This run uses the IHP SG13G2 PDK with a modified .lib file. The gates' delay, capacitance and power values were changed, so the results differ from those of the original IHP SG13G2. The other PDK files (.lef, .gds, wire RC) are unchanged.

===== src/rtl/wb_stage_pkg.sv =====
// Shared widths and helpers for the writeback stage and its long-latency queue.
package wb_stage_pkg;
  localparam int REG_ADDR_BUS = 5;
  localparam int DATA_BUS     = 32;
  localparam int ZERO_REG     = 0;

  function automatic int cnt_w(input int depth);
    return $clog2(depth) + 1;
  endfunction
endpackage


===== src/rtl/wb_lq.sv =====
// Long-latency result queue: FIFO with per-entry valid bits, kill-by-rd and
// up to two pops per cycle; the two oldest entries are exposed as head0/head1.
module wb_lq
  import wb_stage_pkg::*;
#(
  parameter int DEPTH  = 2,
  parameter int ADDR_W = REG_ADDR_BUS,
  parameter int DATA_W = DATA_BUS
) (
  input  logic                    clk,
  input  logic                    rst,
  input  logic                    i_push,
  input  logic [ADDR_W-1:0]       i_push_rd,
  input  logic [DATA_W-1:0]       i_push_data,
  input  logic                    i_kill_en0,
  input  logic [ADDR_W-1:0]       i_kill_rd0,
  input  logic                    i_kill_en1,
  input  logic [ADDR_W-1:0]       i_kill_rd1,
  input  logic [1:0]              i_pop_n,
  output logic                    o_head0_vld,
  output logic [ADDR_W-1:0]       o_head0_rd,
  output logic [DATA_W-1:0]       o_head0_data,
  output logic                    o_head1_vld,
  output logic [ADDR_W-1:0]       o_head1_rd,
  output logic [DATA_W-1:0]       o_head1_data,
  output logic [cnt_w(DEPTH)-1:0] o_count
);
  localparam int PTR_W = $clog2(DEPTH);
  localparam int CNT_W = cnt_w(DEPTH);

  logic [DEPTH-1:0]  r_vld;
  logic [ADDR_W-1:0] r_rd   [DEPTH];
  logic [DATA_W-1:0] r_data [DEPTH];
  logic [PTR_W-1:0]  r_wr_ptr;
  logic [PTR_W-1:0]  r_rd_ptr;
  logic [CNT_W-1:0]  r_count;
  logic [PTR_W-1:0]  w_rd_ptr1;

  genvar gi;
  generate
    for (gi = 0; gi < DEPTH; gi++) begin : g_entry
      logic w_slot;
      logic w_kill;
      assign w_slot = i_push && (r_wr_ptr == PTR_W'(gi));
      // A new push also retires any older entry for the same register.
      assign w_kill = (i_kill_en0 && (r_rd[gi] == i_kill_rd0)) ||
                      (i_kill_en1 && (r_rd[gi] == i_kill_rd1)) ||
                      (i_push && (r_rd[gi] == i_push_rd));

      always_ff @(posedge clk) begin
        if (!rst) begin
          r_vld[gi] <= 1'b0;
        end else if (w_slot) begin
          r_vld[gi] <= 1'b1;
        end else if (w_kill) begin
          r_vld[gi] <= 1'b0;
        end
      end

      always_ff @(posedge clk) begin
        if (w_slot) begin
          r_rd[gi]   <= i_push_rd;
          r_data[gi] <= i_push_data;
        end
      end
    end
  endgenerate

  always_ff @(posedge clk) begin
    if (!rst) begin
      r_wr_ptr <= '0;
      r_rd_ptr <= '0;
      r_count  <= '0;
    end else begin
      if (i_push) begin
        r_wr_ptr <= r_wr_ptr + PTR_W'(1);
      end
      r_rd_ptr <= r_rd_ptr + PTR_W'(i_pop_n);
      r_count  <= r_count + CNT_W'(i_push) - CNT_W'(i_pop_n);
    end
  end

  assign w_rd_ptr1    = r_rd_ptr + PTR_W'(1);
  assign o_head0_vld  = r_vld[r_rd_ptr];
  assign o_head0_rd   = r_rd[r_rd_ptr];
  assign o_head0_data = r_data[r_rd_ptr];
  assign o_head1_vld  = r_vld[w_rd_ptr1];
  assign o_head1_rd   = r_rd[w_rd_ptr1];
  assign o_head1_data = r_data[w_rd_ptr1];
  assign o_count      = r_count;
endmodule


===== src/rtl/wb_stage.sv =====
// Writeback stage: merges pipe0/pipe1 results with queued long-latency results
// onto two registered RF write ports, dropping x0 writes and stale values.
module wb_stage
  import wb_stage_pkg::*;
#(
  parameter int LQ_DEPTH = 2,
  parameter int ADDR_W   = REG_ADDR_BUS,
  parameter int DATA_W   = DATA_BUS
) (
  input  logic                       clk,
  input  logic                       rst,
  input  logic                       p0_valid,
  input  logic [ADDR_W-1:0]          p0_rd,
  input  logic [DATA_W-1:0]          p0_data,
  input  logic                       p1_valid,
  input  logic [ADDR_W-1:0]          p1_rd,
  input  logic [DATA_W-1:0]          p1_data,
  input  logic                       lu_valid,
  input  logic [ADDR_W-1:0]          lu_rd,
  input  logic [DATA_W-1:0]          lu_data,
  output logic                       lu_ready,
  output logic                       we1,
  output logic [ADDR_W-1:0]          waddr1,
  output logic [DATA_W-1:0]          wdata1,
  output logic                       we2,
  output logic [ADDR_W-1:0]          waddr2,
  output logic [DATA_W-1:0]          wdata2,
  output logic [cnt_w(LQ_DEPTH)-1:0] lq_count
);
  localparam int CNT_W = cnt_w(LQ_DEPTH);
  localparam logic [ADDR_W-1:0] X0 = ADDR_W'(ZERO_REG);

  logic              w_p0_acc, w_p1_acc, w_p0_win, w_push;
  logic              w_h0_vld, w_h1_vld, w_h0_live, w_h1_live, w_has0, w_has1;
  logic [ADDR_W-1:0] w_h0_rd, w_h1_rd;
  logic [DATA_W-1:0] w_h0_data, w_h1_data;
  logic [1:0]        w_pop_n;
  logic              w_we1, w_we2;
  logic [ADDR_W-1:0] w_waddr1, w_waddr2;
  logic [DATA_W-1:0] w_wdata1, w_wdata2;
  logic              r_we1, r_we2;
  logic [ADDR_W-1:0] r_waddr1, r_waddr2;
  logic [DATA_W-1:0] r_wdata1, r_wdata2;

  assign w_p0_acc = p0_valid && (p0_rd != X0);
  assign w_p1_acc = p1_valid && (p1_rd != X0);
  assign w_p0_win = w_p0_acc && !(w_p1_acc && (p1_rd == p0_rd));
  assign lu_ready = (lq_count < CNT_W'(LQ_DEPTH));
  assign w_push   = lu_valid && lu_ready && (lu_rd != X0) &&
                    !(w_p0_acc && (lu_rd == p0_rd)) &&
                    !(w_p1_acc && (lu_rd == p1_rd));

  // Heads overwritten by a younger pipe result this cycle are treated as dead.
  assign w_has0    = (lq_count != '0);
  assign w_has1    = (lq_count > CNT_W'(1));
  assign w_h0_live = w_h0_vld && !(w_p0_acc && (w_h0_rd == p0_rd)) &&
                     !(w_p1_acc && (w_h0_rd == p1_rd));
  assign w_h1_live = w_h1_vld && !(w_p0_acc && (w_h1_rd == p0_rd)) &&
                     !(w_p1_acc && (w_h1_rd == p1_rd));

  wb_lq #(.DEPTH(LQ_DEPTH), .ADDR_W(ADDR_W), .DATA_W(DATA_W)) u_lq (
    .clk         (clk),
    .rst         (rst),
    .i_push      (w_push),
    .i_push_rd   (lu_rd),
    .i_push_data (lu_data),
    .i_kill_en0  (w_p0_acc),
    .i_kill_rd0  (p0_rd),
    .i_kill_en1  (w_p1_acc),
    .i_kill_rd1  (p1_rd),
    .i_pop_n     (w_pop_n),
    .o_head0_vld (w_h0_vld),
    .o_head0_rd  (w_h0_rd),
    .o_head0_data(w_h0_data),
    .o_head1_vld (w_h1_vld),
    .o_head1_rd  (w_h1_rd),
    .o_head1_data(w_h1_data),
    .o_count     (lq_count)
  );

  always_comb begin
    w_we1    = w_p0_win;
    w_waddr1 = p0_rd;
    w_wdata1 = p0_data;
    w_we2    = w_p1_acc;
    w_waddr2 = p1_rd;
    w_wdata2 = p1_data;
    w_pop_n  = 2'd0;
    if (w_has0) begin
      if (!w_h0_live) begin
        w_pop_n = 2'd1;
      end else if (!w_we1) begin
        w_we1 = 1'b1; w_waddr1 = w_h0_rd; w_wdata1 = w_h0_data; w_pop_n = 2'd1;
      end else if (!w_we2) begin
        w_we2 = 1'b1; w_waddr2 = w_h0_rd; w_wdata2 = w_h0_data; w_pop_n = 2'd1;
      end
    end
    // The second entry may only go once the first has left, keeping FIFO order.
    if ((w_pop_n == 2'd1) && w_has1) begin
      if (!w_h1_live) begin
        w_pop_n = 2'd2;
      end else if (!w_we1) begin
        w_we1 = 1'b1; w_waddr1 = w_h1_rd; w_wdata1 = w_h1_data; w_pop_n = 2'd2;
      end else if (!w_we2) begin
        w_we2 = 1'b1; w_waddr2 = w_h1_rd; w_wdata2 = w_h1_data; w_pop_n = 2'd2;
      end
    end
  end

  always_ff @(posedge clk) begin
    if (!rst) begin
      r_we1    <= 1'b0;
      r_we2    <= 1'b0;
      r_waddr1 <= '0;
      r_waddr2 <= '0;
      r_wdata1 <= '0;
      r_wdata2 <= '0;
    end else begin
      r_we1 <= w_we1;
      r_we2 <= w_we2;
      if (w_we1) begin
        r_waddr1 <= w_waddr1;
        r_wdata1 <= w_wdata1;
      end
      if (w_we2) begin
        r_waddr2 <= w_waddr2;
        r_wdata2 <= w_wdata2;
      end
    end
  end

  assign we1    = r_we1;
  assign waddr1 = r_waddr1;
  assign wdata1 = r_wdata1;
  assign we2    = r_we2;
  assign waddr2 = r_waddr2;
  assign wdata2 = r_wdata2;
endmodule


===== config.mk =====
export PLATFORM = ihp-sg13g2
export DESIGN_NAME = wb_stage
export DESIGN_NICKNAME = d
export VERILOG_FILES = /design/src/rtl/wb_stage_pkg.sv /design/src/rtl/wb_lq.sv /design/src/rtl/wb_stage.sv
export SDC_FILE = /design/constraint.sdc
export NUM_CORES = 1
export LEC_CHECK = 0
export ABC_AREA = 1
export BUFFER_PORTS_ARGS = -buffer_cell sg13g2_buf_2
export CORE_ASPECT_RATIO = 0.9
export CORE_MARGIN = 20
export CORE_UTILIZATION = 62
export DETAILED_ROUTE_END_ITERATION = 12
export GPL_TIMING_DRIVEN = 0
export LIB_FILES = /design/modified/sg13g2_stdcell_typ_1p20V_25C.lib
export MAX_ROUTING_LAYER = Metal4
export PLACE_DENSITY_LB_ADDON = 0.05
export SYNTH_ARGS = -nofsm -noshare
export SYNTH_HDL_FRONTEND = slang
export SYNTH_SLANG_ARGS = --single-unit

===== constraint.sdc =====
create_clock -name clk -period 2.65 [get_ports clk]
set_clock_uncertainty 0.2 [all_clocks]
set_input_delay 0.53 -clock clk [delete_from_list [all_inputs] [get_ports clk]]
set_output_delay 0.53 -clock clk [all_outputs]
set_load 0.005 [all_outputs]

===== ihp-sg13g2_excerpts/config.mk =====
# Some lines of ihp-sg13g2/config.mk
# A value set with ?= is a default, which the design's own settings replace.
export DONT_USE_CELLS += \
sg13g2_lgcp_1 \
sg13g2_sighold \
sg13g2_slgcp_1 \
sg13g2_dfrbp_2
export IO_PLACER_V ?= Metal2
export IO_PLACER_H ?= Metal3
export CORE_MARGIN ?= 17.5
export PLACE_DENSITY ?= 0.65
export MIN_ROUTING_LAYER    ?= Metal2
export MAX_ROUTING_LAYER    ?= Metal5

===== ihp-sg13g2_excerpts/tech.lef =====
# Some lines of ihp-sg13g2/lef/sg13g2_tech.lef
LAYER Metal1
  TYPE ROUTING ;
  DIRECTION HORIZONTAL ;
  PITCH 0.42 ;
  WIDTH 0.16 ;
END Metal1
LAYER Metal2
  TYPE ROUTING ;
  DIRECTION VERTICAL ;
  PITCH 0.48 ;
  WIDTH 0.20 ;
END Metal2
LAYER Metal3
  TYPE ROUTING ;
  DIRECTION HORIZONTAL ;
  PITCH 0.42 ;
  WIDTH 0.20 ;
END Metal3
LAYER Metal4
  TYPE ROUTING ;
  DIRECTION VERTICAL ;
  PITCH 0.48 ;
  WIDTH 0.20 ;
END Metal4
LAYER Metal5
  TYPE ROUTING ;
  DIRECTION HORIZONTAL ;
  PITCH 0.42 ;
  WIDTH 0.20 ;
END Metal5
# Some lines of ihp-sg13g2/lef/sg13g2_stdcell.lef
SITE CoreSite
  CLASS CORE ;
  SIZE 0.48 BY 3.78 ;
END CoreSite

===== ihp-sg13g2_excerpts/setRC.tcl =====
# Some lines of ihp-sg13g2/setRC.tcl
# kohm/um and pF/um, for estimates until the routed wires are extracted.
set_layer_rc -layer Metal2 -resistance 2.53519E-03 -capacitance 1.69121E-04
set_layer_rc -layer Metal3 -resistance 1.54329E-03 -capacitance 1.82832E-04
set_layer_rc -layer Metal4 -resistance 6.31424E-04 -capacitance 1.66454E-04
set_layer_rc -layer Metal5 -resistance 6.84051E-04 -capacitance 8.57431E-05
set_wire_rc -signal -resistance 2.07259E-03 -capacitance 1.73072E-04
set_wire_rc -clock -resistance 2.48603E-03 -capacitance 1.44812E-04

===== ihp-sg13g2_excerpts/modified/cells.lib =====
/* Modified .lib (not the original IHP SG13G2 values) */
/* An excerpt, not the whole library; the values are the modified ones that the flow read. Cells:
   for some kinds of gate, the type with the most total area after synthesis of the first run. It
   also covers part of the worst setup path after layout of the first run. Some of that path's arcs
   have their delay table, with only the index points near the path's slews and loads. Further
   tables are examples, with their first few index points only. Everything else is left out. */
/* /design/modified/sg13g2_stdcell_typ_1p20V_25C.lib (modified) */
library (sg13g2_stdcell_typ_1p20V_25C) {
  delay_model : table_lookup;
  capacitive_load_unit (1,pf);
  leakage_power_unit : "1pW";
  time_unit : "1ns";
  voltage_unit : "1V";
  input_threshold_pct_fall : 50;
  input_threshold_pct_rise : 50;
  nom_voltage : 1.2;
  output_threshold_pct_fall : 50;
  output_threshold_pct_rise : 50;
  slew_lower_threshold_pct_fall : 20;
  slew_lower_threshold_pct_rise : 20;
  slew_upper_threshold_pct_fall : 80;
  slew_upper_threshold_pct_rise : 80;
  power_lut_template (POWER_7x7ds1) {
    variable_1 : input_transition_time;
    variable_2 : total_output_net_capacitance;
  }
  lu_table_template (TIMING_DELAY_7x7ds1) {
    variable_1 : input_net_transition;
    variable_2 : total_output_net_capacitance;
  }
  power_lut_template (passive_POWER_7x1ds1) {
    variable_1 : input_transition_time;
  }
  cell (sg13g2_a21oi_1) {
    area : 9.072;
    cell_leakage_power : 174.005;
    pin (Y) {
      direction : "output";
      function : "!((A1*A2)+B1)";
      internal_power () {
        related_pin : "B1";
        rise_power (POWER_7x7ds1) {
          index_1 ("0.0186, 0.0966");
          index_2 ("0.001, 0.0234, 0.039");
          values ( \
            "0.00211659, 0.00253889, 0.00249994", \
            "0.00206049, 0.00230401, 0.00234934" \
          );
        }
      }
    }
    pin (A1) {
      direction : "input";
      capacitance : 0.00280295;
    }
    pin (A2) {
      direction : "input";
      capacitance : 0.00283603;
    }
    pin (B1) {
      direction : "input";
      capacitance : 0.00267681;
    }
  }
  cell (sg13g2_a21oi_2) {
    area : 14.5152;
    pin (Y) {
      direction : "output";
      function : "!((A1*A2)+B1)";
      timing () {
        related_pin : "A2";
        timing_sense : negative_unate;
        timing_type : combinational;
        cell_rise (TIMING_DELAY_7x7ds1) {
          index_1 ("0.0186, 0.0966");
          index_2 ("0.001, 0.0468, 0.078");
          values ( \
            "0.0351868, 0.128149, 0.190477", \
            "0.0541985, 0.151011, 0.213426" \
          );
        }
      }
    }
    pin (A1) {
      direction : "input";
      capacitance : 0.00540613;
    }
    pin (A2) {
      direction : "input";
      capacitance : 0.00565466;
    }
    pin (B1) {
      direction : "input";
      capacitance : 0.0052453;
    }
  }
  cell (sg13g2_and2_1) {
    area : 9.072;
    cell_leakage_power : 140.362;
    pin (X) {
      direction : "output";
      function : "(A*B)";
      timing () {
        related_pin : "A";
        timing_sense : positive_unate;
        timing_type : combinational;
        cell_rise (TIMING_DELAY_7x7ds1) {
          index_1 ("0.0186, 0.0966, 0.174");
          index_2 ("0.001, 0.0234, 0.039");
          values ( \
            "0.0497231, 0.101311, 0.134089", \
            "0.0738654, 0.126184, 0.158904", \
            "0.0897082, 0.142646, 0.175536" \
          );
        }
      }
    }
    pin (A) {
      direction : "input";
      capacitance : 0.0020849;
    }
    pin (B) {
      direction : "input";
      capacitance : 0.00207962;
    }
  }
  cell (sg13g2_buf_1) {
    area : 7.2576;
    cell_leakage_power : 98.1821;
    pin (X) {
      direction : "output";
      function : "A";
    }
    pin (A) {
      direction : "input";
      capacitance : 0.00264817;
    }
  }
  cell (sg13g2_buf_4) {
    area : 14.5152;
    pin (X) {
      direction : "output";
      function : "A";
      timing () {
        related_pin : "A";
        timing_sense : positive_unate;
        timing_type : combinational;
        cell_rise (TIMING_DELAY_7x7ds1) {
          index_1 ("0.0186, 0.0966, 0.174");
          index_2 ("0.001, 0.0936");
          values ( \
            "0.0701541, 0.145007", \
            "0.111436, 0.18746", \
            "0.140648, 0.219121" \
          );
        }
      }
    }
    pin (A) {
      direction : "input";
      capacitance : 0.00433152;
    }
  }
  cell (sg13g2_dfrbpq_1) {
    area : 48.9888;
    cell_leakage_power : 454.359;
    pin (Q) {
      direction : "output";
      function : "IQ";
      timing () {
        related_pin : "CLK";
        timing_sense : non_unate;
        timing_type : rising_edge;
        cell_rise (TIMING_DELAY_7x7ds1) {
          index_1 ("0.0186, 0.0966");
          index_2 ("0.001, 0.0234, 0.039");
          values ( \
            "0.0859716, 0.121856, 0.14568", \
            "0.106636, 0.142836, 0.166724" \
          );
        }
      }
    }
    pin (CLK) {
      direction : "input";
      capacitance : 0.00304665;
      internal_power () {
        rise_power (passive_POWER_7x1ds1) {
          index_1 ("0.0186, 0.0966");
          values ( \
            "0.0079537, 0.00767556" \
          );
        }
      }
    }
    pin (D) {
      direction : "input";
      capacitance : 0.00156158;
    }
    pin (RESET_B) {
      direction : "input";
      capacitance : 0.00559533;
    }
    ff (IQ,IQN) {
      clear : "RESET_B'";
      clocked_on : "CLK";
      next_state : "D";
    }
  }
  cell (sg13g2_inv_1) {
    area : 5.4432;
    cell_leakage_power : 47.8824;
    pin (Y) {
      direction : "output";
      function : "!(A)";
    }
    pin (A) {
      direction : "input";
      capacitance : 0.00286745;
    }
  }
  cell (sg13g2_inv_2) {
    area : 7.2576;
    pin (Y) {
      direction : "output";
      function : "!(A)";
      timing () {
        related_pin : "A";
        timing_sense : negative_unate;
        timing_type : combinational;
        cell_fall (TIMING_DELAY_7x7ds1) {
          index_1 ("0.174, 0.3294");
          index_2 ("0.001, 0.0468, 0.078");
          values ( \
            "0.0262069, 0.0922259, 0.119323", \
            "0.032899, 0.123144, 0.157998" \
          );
        }
      }
    }
    pin (A) {
      direction : "input";
      capacitance : 0.00567488;
    }
  }
  cell (sg13g2_nand2_1) {
    area : 7.2576;
    cell_leakage_power : 65.8089;
    pin (Y) {
      direction : "output";
      function : "!(A*B)";
      timing () {
        related_pin : "A";
        timing_sense : negative_unate;
        timing_type : combinational;
        cell_rise (TIMING_DELAY_7x7ds1) {
          index_1 ("0.0186, 0.0966, 0.174");
          index_2 ("0.001, 0.0234");
          values ( \
            "0.0236267, 0.0903347", \
            "0.0454538, 0.134694", \
            "0.0563465, 0.16984" \
          );
        }
      }
    }
    pin (A) {
      direction : "input";
      capacitance : 0.00328996;
    }
    pin (B) {
      direction : "input";
      capacitance : 0.00339506;
    }
  }
  cell (sg13g2_nor2_1) {
    area : 7.2576;
    cell_leakage_power : 96.1913;
    pin (Y) {
      direction : "output";
      function : "!(A+B)";
      timing () {
        related_pin : "B";
        timing_sense : negative_unate;
        timing_type : combinational;
        cell_rise (TIMING_DELAY_7x7ds1) {
          index_1 ("0.0186, 0.0966");
          index_2 ("0.001, 0.0234, 0.039");
          values ( \
            "0.0336715, 0.15949, 0.245078", \
            "0.0554024, 0.193029, 0.278712" \
          );
        }
      }
      internal_power () {
        related_pin : "B";
        rise_power (POWER_7x7ds1) {
          index_1 ("0.0186, 0.0966, 0.174");
          index_2 ("0.001, 0.0234");
          values ( \
            "0.00163174, 0.00193694", \
            "0.00157081, 0.00175191", \
            "0.00168337, 0.00173576" \
          );
        }
      }
    }
    pin (A) {
      direction : "input";
      capacitance : 0.00240214;
    }
    pin (B) {
      direction : "input";
      capacitance : 0.00230606;
    }
  }
  cell (sg13g2_o21ai_1) {
    area : 9.072;
    cell_leakage_power : 177.296;
    pin (Y) {
      direction : "output";
      function : "!((A1+A2)*B1)";
      timing () {
        related_pin : "A1";
        timing_sense : negative_unate;
        timing_type : combinational;
        cell_rise (TIMING_DELAY_7x7ds1) {
          index_1 ("0.0186, 0.0966");
          index_2 ("0.001, 0.0234");
          values ( \
            "0.05481, 0.183374", \
            "0.0781856, 0.209946" \
          );
        }
      }
    }
    pin (A1) {
      direction : "input";
      capacitance : 0.00374242;
    }
    pin (A2) {
      direction : "input";
      capacitance : 0.00370807;
    }
    pin (B1) {
      direction : "input";
      capacitance : 0.00356269;
    }
  }
  cell (sg13g2_tiehi) {
    area : 7.2576;
    cell_leakage_power : 51.0982;
    pin (L_HI) {
      direction : "output";
      function : "1";
    }
  }
  cell (sg13g2_xnor2_1) {
    area : 14.5152;
    cell_leakage_power : 161.657;
    pin (Y) {
      direction : "output";
      function : "!(A^B)";
      timing () {
        related_pin : "B";
        timing_sense : non_unate;
        timing_type : combinational;
        cell_fall (TIMING_DELAY_7x7ds1) {
          index_1 ("0.0186, 0.0966, 0.174");
          index_2 ("0.001, 0.0234, 0.039");
          values ( \
            "0.0229456, 0.0753759, 0.110593", \
            "0.0371418, 0.0954619, 0.131149", \
            "0.0458276, 0.112575, 0.149918" \
          );
        }
      }
    }
    pin (A) {
      direction : "input";
      capacitance : 0.0047223;
    }
    pin (B) {
      direction : "input";
      capacitance : 0.00427418;
    }
  }
}

Results with the modified .lib:
# After elaboration in Yosys (flattened, before gate mapping)
# Memory sizes are Yosys's and may differ from the RTL's. A register that Yosys moved wholly into a read port is not among the register bits.
# Index checks and enable logic that the tools add are counted.
dict set report totals {
  in_bits 116
  mem_count 2
  ram_bits 74
  word_cells 149
  regBits 82
  out_inout_bits 79
}
dict set report op_classes {
  order_cmp 4
  n_reduce_logical 46
  eq_ne 14
  n_mux 66
  bitwise 1
  add_sub_neg 5
}
# memory words width read_ports rd_ports_with_merged_regs wr line
set mem_list {}
lappend mem_list {u_lq.r_data 2 32 2 1 1 wb_lq.sv:33} ;# logic [DATA_W-1:0] r_data [DEPTH];
lappend mem_list {u_lq.r_rd 2 5 4 1 1 wb_lq.sv:32} ;# logic [ADDR_W-1:0] r_rd [DEPTH];
# cell n
set op_table {}
lappend op_table {{32-bit two-way mux} 15}
lappend op_table {{5-bit two-way mux} 15}
lappend op_table {{5-bit equality test} 13}
lappend op_table {{1-bit two-way mux} 32}
lappend op_table {{32-bit OR reduction} 1}
lappend op_table {{1-bit logical AND} 27}
lappend op_table {{5-bit nonzero test} 3}
lappend op_table {{2-bit two-way mux} 4}
lappend op_table {{1-bit zero test} 7}
lappend op_table {{2-bit nonzero test} 3}
lappend op_table {{5-bit OR reduction} 1}
lappend op_table {{1-bit logical OR} 4}
lappend op_table {{1-bit by 2-bit < comparator with 1-bit output (second input constant)} 2}
lappend op_table {{1-bit adder (second input constant)} 2}
lappend op_table {{2-bit by 1-bit adder with 2-bit output} 1}
lappend op_table {{2-bit by 1-bit equality test with 1-bit output (second input constant)} 1}
lappend op_table {{2-bit by 1-bit greater-than comparator with 1-bit output (second input constant)} 1}
lappend op_table {{2-bit < comparator (second input constant)} 1}
lappend op_table {{2-bit subtractor} 1}
lappend op_table {{1-bit adder} 1}
lappend op_table {{1-bit NOT} 1}

# Longest topological paths before layout
# Gate-level depths: netlist of the first run.
dict set report depth {
  ltp_word 14
  mapped_depth 21
  depth_no_buf 17
}

# Hierarchy
# Synthesis of the first run repeated with hierarchy kept, for this count alone.
dict set report unflattened {
  hier_cells 1420
  hier_area_um2 18818.0
}
# module instances cells_per_inst area_each_um2 seq_area_each_um2
set modules_own_cells {}
lappend modules_own_cells {wb_stage 1 834 10598.9 3723.1}
lappend modules_own_cells {wb_lq 1 586 8219.2 3968.1}

# Worst setup path before layout of the first run
# No wires, ideal clock.
dict set report synth_path {
  kind {input-to-reg}
  start {in p1_rd[1]}
  end {reg r_waddr2[3] (netlist: waddr2[3])}
  slack_ps 783
  arrival_ps 1604
  setup_time_ps 64
  path_stages 14
  required_time_ps 2386
  path_cell_list {buf_4 -> nor3_2 -> a21oi_2 -> buf_8 -> nand2_1 -> nor2_1 -> a21oi_2 -> nand3_1 -> buf_4 -> nor4_2 -> buf_4 -> buf_4 -> nand2b_1 -> and3_1}
}
dict set report synth_via {
  elab_chain_len 12
}
# element line
set synth_rtl {}
lappend synth_rtl {{start: declaration} wb_stage.sv:16} ;# input logic [ADDR_W-1:0] p1_rd,
lappend synth_rtl {{5-bit nonzero test} wb_stage.sv:46} ;# assign w_p1_acc = p1_valid && (p1_rd != X0);
lappend synth_rtl {{1-bit logical AND} wb_stage.sv:46}
lappend synth_rtl {{1-bit logical AND} wb_stage.sv:47} ;# assign w_p0_win = w_p0_acc && !(w_p1_acc && (p1_rd == p0_rd));
lappend synth_rtl {{1-bit zero test} wb_stage.sv:47}
lappend synth_rtl {{1-bit logical AND} wb_stage.sv:47}
lappend synth_rtl {{5-bit two-way mux / 1-bit two-way mux (equally long branches)} wb_stage.sv:92} ;# end else if (!w_we1) begin
lappend synth_rtl {{5-bit two-way mux / 1-bit two-way mux (equally long branches)} wb_stage.sv:90} ;# if (!w_h0_live) begin
lappend synth_rtl {{5-bit two-way mux / 1-bit two-way mux (equally long branches)} wb_stage.sv:89} ;# if (w_has0) begin
lappend synth_rtl {{5-bit two-way mux} wb_stage.sv:104} ;# end else if (!w_we2) begin
lappend synth_rtl {{5-bit two-way mux} wb_stage.sv:102} ;# end else if (!w_we1) begin
lappend synth_rtl {{5-bit two-way mux} wb_stage.sv:100} ;# if (!w_h1_live) begin
lappend synth_rtl {{5-bit two-way mux} wb_stage.sv:99} ;# if ((w_pop_n == 2'd1) && w_has1) begin
lappend synth_rtl {{end signal: assignment} wb_stage.sv:126} ;# r_waddr2 <= w_waddr2;
lappend synth_rtl {{end: declaration} wb_stage.sv:42} ;# logic [ADDR_W-1:0] r_waddr1, r_waddr2;
# Several ways; a longest one is shown, not always the timed one.
# A chain may end at the register's enable or synchronous reset.

# The excerpt's cells in the synthesized netlist of the first run
# cell n total_area_um2
set synth_cells_by_type {}
lappend synth_cells_by_type {dfrbpq_1 157 7691.2}
lappend synth_cells_by_type {a21oi_1 309 2803.2}
lappend synth_cells_by_type {nor2_1 243 1763.6}
lappend synth_cells_by_type {inv_1 219 1192.1}
lappend synth_cells_by_type {xnor2_1 39 566.1}
lappend synth_cells_by_type {buf_1 40 290.3}
lappend synth_cells_by_type {buf_4 18 261.3}
lappend synth_cells_by_type {nand2_1 29 210.5}
lappend synth_cells_by_type {a21oi_2 13 188.7}
lappend synth_cells_by_type {and2_1 8 72.6}
lappend synth_cells_by_type {inv_2 5 36.3}
lappend synth_cells_by_type {o21ai_1 3 27.2}
lappend synth_cells_by_type {tiehi 1 7.3}
lappend synth_cells_by_type {{other types (19)} 292 3387.4}
lappend synth_cells_by_type {total 1376 18497.8}

# Worst setup path after layout of the first run, arc by arc
# Loads are pin plus wire capacitance. Wire resistance can move a delay away from a plain table lookup.
dict set report layout_launch {
  kind {reg-to-reg}
  launch_clk_at_ns 0.3949
}
# cell arc edges input_wire_delay_ns input_transition_ns fanout output_load_pF arc_delay_ns out_arrival_ns
set layout_arcs {}
lappend layout_arcs {dfrbpq_1 {CLK to Q} {rise to rise} 0.0000 0.0284 1 0.0105 0.1037 0.4986}
lappend layout_arcs {buf_8 {A to X} {rise to rise} 0.0000 0.0285 2 0.0118 0.0642 0.5628}
lappend layout_arcs {buf_1 {A to X} {rise to rise} 0.0002 0.0196 8 0.0403 0.1611 0.7241}
lappend layout_arcs {inv_4 {A to Y} {rise to fall} 0.0004 0.1675 3 0.0198 0.0374 0.7619}
lappend layout_arcs {buf_8 {A to X} {fall to fall} 0.0002 0.0263 3 0.0151 0.0709 0.8330}
lappend layout_arcs {buf_1 {A to X} {fall to fall} 0.0000 0.0212 8 0.0335 0.1299 0.9629}
lappend layout_arcs {a21oi_2 {A1 to Y} {fall to rise} 0.0001 0.1079 4 0.0223 0.0943 1.0574}
lappend layout_arcs {xnor2_1 {B to Y} {rise to fall} 0.0003 0.0797 1 0.0038 0.0411 1.0988}
lappend layout_arcs {nor2_1 {B to Y} {fall to rise} 0.0000 0.0244 1 0.0076 0.0727 1.1715}
lappend layout_arcs {a21oi_2 {A2 to Y} {rise to fall} 0.0001 0.0748 3 0.0244 0.0784 1.2500}
lappend layout_arcs {a21oi_2 {A2 to Y} {fall to rise} 0.0004 0.0618 1 0.0061 0.0564 1.3067}
lappend layout_arcs {buf_4 {A to X} {rise to rise} 0.0000 0.0521 3 0.0198 0.1031 1.4098}
lappend layout_arcs {buf_1 {A to X} {rise to rise} 0.0003 0.0367 8 0.0499 0.1946 1.6048}
lappend layout_arcs {inv_2 {A to Y} {rise to fall} 0.0012 0.2057 3 0.0167 0.0518 1.6578}
lappend layout_arcs {nor4_2 {A to Y} {fall to rise} 0.0001 0.0377 2 0.0109 0.1682 1.8260}
lappend layout_arcs {buf_4 {A to X} {rise to rise} 0.0001 0.1556 3 0.0216 0.1510 1.9770}
lappend layout_arcs {buf_2 {A to X} {rise to rise} 0.0002 0.0429 8 0.0538 0.1459 2.1231}
lappend layout_arcs {buf_4 {A to X} {rise to rise} 0.0008 0.1150 3 0.0276 0.1402 2.2642}
lappend layout_arcs {buf_1 {A to X} {rise to rise} 0.0006 0.0458 8 0.0432 0.1800 2.4449}
lappend layout_arcs {a21oi_1 {A1 to Y} {rise to fall} 0.0014 0.1794 1 0.0127 0.1064 2.5528}
lappend layout_arcs {a21oi_1 {A1 to Y} {fall to rise} 0.0002 0.0786 1 0.0034 0.0561 2.6091}
lappend layout_arcs {inv_1 {A to Y} {rise to fall} 0.0000 0.0472 1 0.0024 0.0189 2.6281}
dict set report layout_path_end {
  arrival_ns 2.6281
  required_time_ns 2.7862
  slack_ns 0.1581
}

Results with the modified .lib:
==> results.tsv, run 1 <==
metric	value	unit
status	finished with violations	
violations	max-fanout violations	
num_rows	42	
clk_latency	0.40	ns
cts.sinks	157	
maxCapViolCount	0	
grt_setup_unrepaired	false	
place_ws	-0.206	ns
root_buffer	buf_8	
drive_gt1_share	19.6	%
critPathKind	reg -> reg	
final.min_clock_period	2.49	ns
finalSetupTns	0	ns
worst_slack	0.158	ns
finalHoldViolations	0	
drv_fanout	1	
hold_slack	0.00444	ns
core_region_area	0.0288	mm^2
vias	11500	
r2r_slack	0.16	ns
antenna_found_initial	0	
critPathMaxFanout	8	
seq_area	0.00769	mm^2
ys_top_cells_by_area	dfrbpq_1, a21oi_1, nor2_1, inv_1, nor2b_1	
finalNetCount	1987	
postSynthCellCount	1376	
setup_viol	0	
clock_path_buffers	3	
crit_arrival	2.63	ns
leakagePower	0.483	uW
diodes	0	
final_common_cell	a21oi_1	
pin_count	195	
fp.dieW	222	um
numPortBuffers	184	
taps	0	
grt_max_degree	17	
peakVddDrop	9.03	mV
grt.overflow.total	0	
clk_pin_slew	0.03	ns
post_drt_via_cell_ratio	6.16	
multi_input_area	0.00846	mm^2
avgSynthCellArea	13.4	um^2
gp_congestion	0.663	
cts_tree	built	
synth_largest_area_cell	dfrbpq_1	
synth_area	0.0185	mm^2
ys_seq_area_share	41.6	%
wire_per_inst	30.6	um
drv_slew	0	
yosys_warnings	1	
grt_pass1_wl	83100	um
area_growth	28.4	%
drt_iter0_drc	1077	
min_path_type	reg -> reg	
min_period_over_period	94.0	%
slew_headroom	89.0	%
cts_inserted_buffers	49	
final_cell_mix	a21oi_1, nor2_1, buf_2	
synth_top_area_share	41.6	%
initial_core_util	64.2	%
remaining_drc_errors	0	
grt_pass1_vias	11100	
die_area	0.0453	mm^2
hpwl	44000	um
fmax	401	MHz
synth_cell_types	32	
grt_usage	22.8	%
ys.flop_type	dfrbpq_1	
die_h	204	um
final_util	82.5	%
drt_pass1_iterations	5	
fillCellCount	1110	
power_density	305	mW/mm^2
tightest_slew	0.276	ns
h-tree-depth	5	
routed_wirelength	57300	um
yosys_register_bits	157	
antenna_left	0	
endpoint_kind	flip-flop	
start_kind	flip-flop	
cp.required	2.79	ns
cells by family after synthesis:
logic type                count (synthesis)  synth area share (%)
xor gates and xnor gates                 68                  5.34
other                                     1                0.0392
buffers and inverters                   327                  12.6
DFF                                     157                  41.6
AOI/OAI and AO/OA                       365                  19.4
and+or+nand+nor                         458                  21.0
area by class of cell:
cell class / instances / area share [%]
inverter: 227 / 5.31
timing repair buffer: 288 / 10.9
multi-input combinational: 891 / 35.6
tie: 157 / 4.80
sequential: 157 / 32.4
buffer: 100 / 4.54
clock buffer: 52 / 6.45
worst paths after layout:
check / startpoint / to / cells after the start
min: u_lq.o_count[0] / u_lq.o_count[1] / 2
min reg2reg: u_lq.o_count[0] / u_lq.o_count[1] / 2
max: flip-flop / wdata2[17] / 21
max reg2reg: flip-flop / wdata2[17] / 21
state kept, by name, indices dropped and copies added, names as in the netlist, named ones only:
register       count
u_lq.r_data       64
wdata1            32
wdata2            32
u_lq.r_rd         10
waddr1             5
waddr2             5
u_lq.o_count       2
u_lq.r_vld         2
u_lq.r_rd_ptr      1
u_lq.r_wr_ptr      1
we1                1
we2                1
metrics by stage:
step / std cells / instance area, um^2 / total power (uW)
finish: 1872 / 23800 / 7240
global route: 1872 / 23800 / 7520
CTS: 1872 / 23800 / 7050
detailed placement: 1801 / 21900 / 4960
global placement: 1716 / 21300 / 4800
floorplan: 1532 / 19600 / 4120
power breakdown:
| group | total, uW | switching, uW | internal (uW) |
|---|---|---|---|
| registers | 3070 | 290 | 2780 |
| clock network | 2040 | 949 | 1090 |
| logic | 2130 | 1440 | 681 |
| total | 7240 | 2680 | 4560 |
critical path, cell delays in order, from the launching register on:
cell and delay [ns]:
dfrbpq_1 0.10, buf_8 0.06, buf_1 0.16, inv_4 0.04, buf_8 0.07, buf_1 0.13, a21oi_2 0.09, xnor2_1 0.04
nor2_1 0.07, a21oi_2 0.08, a21oi_2 0.06, buf_4 0.10, buf_1 0.19, inv_2 0.05, nor4_2 0.17, buf_4 0.15
buf_2 0.15, buf_4 0.14, buf_1 0.18, a21oi_1 0.11, a21oi_1 0.06, inv_1 0.02
synth_stat cells (all sizes together) (3+ instances only):
library cell,number
and3,6
dfrbpq,157
a221oi,39
nor2,253
nand2,31
nand4,7
buf,100
nor3,48
and2,8
o21ai,3
nor2b,100
inv,227
xor2,29
xnor2,39
a21oi,322
metal layers:
layer / vias to the layer above / wire [um] / part of all wire [%] / global-route usage (%)
Metal5: - / 0 / 0 / -
Metal4: 0 / 6460 / 11 / 1.99
Metal3: 901 / 25700 / 45 / 26.3
Metal2: 5275 / 25100 / 44 / 39.1
Metal1: 5347 / - / - / -
timing repair:
item,in CTS,in global routing
setup buffers,0,0
hold endpoints to repair,19,0
resized for setup,0,1
endpoints found under the setup margin,0,7
hold buffers,19,0
Note: power is estimated with default switching activity, not from simulation.
==> run 2, diff against run 1 <==
--- a/config.mk
+++ b/config.mk
@@ -11,10 +11,9 @@
 export CORE_MARGIN = 20
 export CORE_UTILIZATION = 62
 export DETAILED_ROUTE_END_ITERATION = 12
-export GPL_TIMING_DRIVEN = 0
 export LIB_FILES = /design/modified/sg13g2_stdcell_typ_1p20V_25C.lib
 export MAX_ROUTING_LAYER = Metal4
-export PLACE_DENSITY_LB_ADDON = 0.05
+export PLACE_DENSITY = 0.88
 export SYNTH_ARGS = -nofsm -noshare
 export SYNTH_HDL_FRONTEND = slang
 export SYNTH_SLANG_ARGS = --single-unit
==> constraint.sdc (replaced) <==
create_clock -name clk -period 2.65 [get_ports clk]
set_clock_uncertainty 0.2 [all_clocks]
set_input_delay 0.53 -clock clk [delete_from_list [all_inputs] [get_ports clk]]
set_output_delay 0.53 -clock clk [all_outputs]
set_load 0.01 [all_outputs]
Results with the modified .lib:
==> results.tsv, run 2 (same netlist as run 1, synthesis figures left out) <==
metric	value	unit
grt_setup_unrepaired	false	
area_growth	24.7	%
grt_usage	20.0	%
grt.overflow.total	0	
maxCapViolCount	0	
placed_cell_area	0.0213	mm^2
seq_area	0.00769	mm^2
h-tree-depth	5	
cts.sinks	157	
clk_latency	0.39	ns
final_common_cell	a21oi_1	
drv_fanout	1	
grt_max_degree	17	
min_period_over_period	77.6	%
final_cell_mix	a21oi_1, nor2_1, inv_1	
peakVddDrop	8.42	mV
initial_core_util	64.2	%
critPathKind	reg -> reg	
vias	10800	
remaining_drc_errors	0	
multi_input_area	0.00846	mm^2
finalHoldViolations	0	
fillCellCount	1134	
hpwl	38000	um
seq_power_share	43.7	%
finalSetupTns	0	ns
num_rows	42	
p_comb_share	28.1	%
drive_gt1_share	17.7	%
hold_buffers	17	
critPathMaxFanout	8	
clockPowerShare	28.1	%
cts_inserted_buffers	49	
diodes	0	
cts_tree	built	
wire_per_inst	27.4	um
cts_setup_buffers	0	
largest_reg_flops	64	
p_sw	2560	uW
clock_path_buffers	3	
drv_slew	0	
internal_power	4510	uW
post_drt_via_cell_ratio	5.92	
setup_viol	0	
routed_wirelength	50000	um
endpoint_kind	flip-flop	
ctsResizeCount	0	
top_register	u_lq.r_data	
hp-start	u_lq.r_data[0][29]	
clk_pin_slew	0.03	ns
final.min_clock_period	2.06	ns
numPortBuffers	194	
grt_pass1_wl	74700	um
die_h	204	um
status	finished with violations	
taps	0	
fmax	486	MHz
finalNetCount	1938	
swShare	36.2	%
power_density	306	mW/mm^2
drt_pass1_iterations	5	
min_path_type	reg -> reg	
drt_iter0_drc	982	
gp_congestion	0.698	
die_area	0.0453	mm^2
crit_arrival	2.19	ns
root_buffer	buf_8	
cp.required	2.79	ns
grt_pass1_vias	10700	
core_region_area	0.0288	mm^2
fp.dieW	222	um
fin_area	0.0231	mm^2
start_kind	flip-flop	
pin_count	195	
leakagePower	0.508	uW
antenna_found_initial	0	
antenna_left	0	
violations	max-fanout violations	
slew_headroom	83.7	%
tightest_slew	0.409	ns
==> run 2: layer usage <==
layer | GRT usage [%] | vias up | wire length (um)
Metal5 | - | - | 0
Metal4 | 2.07 | 0 | 4490
Metal3 | 23.7 | 679 | 23000
Metal2 | 33.2 | 4859 | 22500
Metal1 | - | 5256 | -
==> run 2: through the flow <==
step | util, % | total power, uW | hold slack [ns] | worst slack, ns | cells
2_1_floorplan | - | 4150 | -0.0301 | 0.783 | 1532
3_3_place_gp | 73.8 | 4780 | -0.0233 | 0.356 | 1754
3_5_place_dp | 73.8 | 4870 | -0.0218 | 0.309 | 1754
4_1_cts | 80.1 | 6940 | 0.000768 | 0.654 | 1823
5_1_grt | 80.1 | 7400 | 0.00696 | 0.473 | 1823
6_report | 80.1 | 7070 | 0.00144 | 0.593 | 1823
==> run 2: worst paths after layout <==
check / slack [ns] / cells past startpoint / to
max: 0.59 / 17 / wdata2[20]
min: 0.001 / 2 / u_lq.r_data[0][29]
max reg2reg: 0.59 / 17 / wdata2[20]
min reg2reg: 0.001 / 2 / u_lq.r_data[0][29]
==> run 2: area by class of cell <==
type | instances | area share, %
clock buffer | 52 | 6.64
inverter | 227 | 5.47
multi-input combinational | 891 | 36.7
timing repair buffer | 339 | 12.9
sequential | 157 | 33.3
tie | 157 | 4.94
==> run 2: worst max-delay path, stage by stage, from the launching register on <==
cell and delay [ns]:
dfrbpq_1 0.12, buf_1 0.15, nor2_2 0.06, nor2_2 0.12, xnor2_1 0.06, nand2_1 0.05
nor2_2 0.04, a21oi_2 0.08, inv_2 0.03, nor2_1 0.07, a21oi_2 0.08, buf_1 0.16
nor4_2 0.16, buf_1 0.20, buf_1 0.23, nand2_1 0.12, a21oi_1 0.07, inv_1 0.02
==> run 2: power by group through the flow <==
stage	clock network, uW	registers (uW)	logic, uW
final	1990	3090	1990
after global routing	2080	3120	2190
after CTS	1970	3070	1900
after detailed placement	0	3080	1800
after global placement	0	3070	1720
after floorplan	0	2990	1160
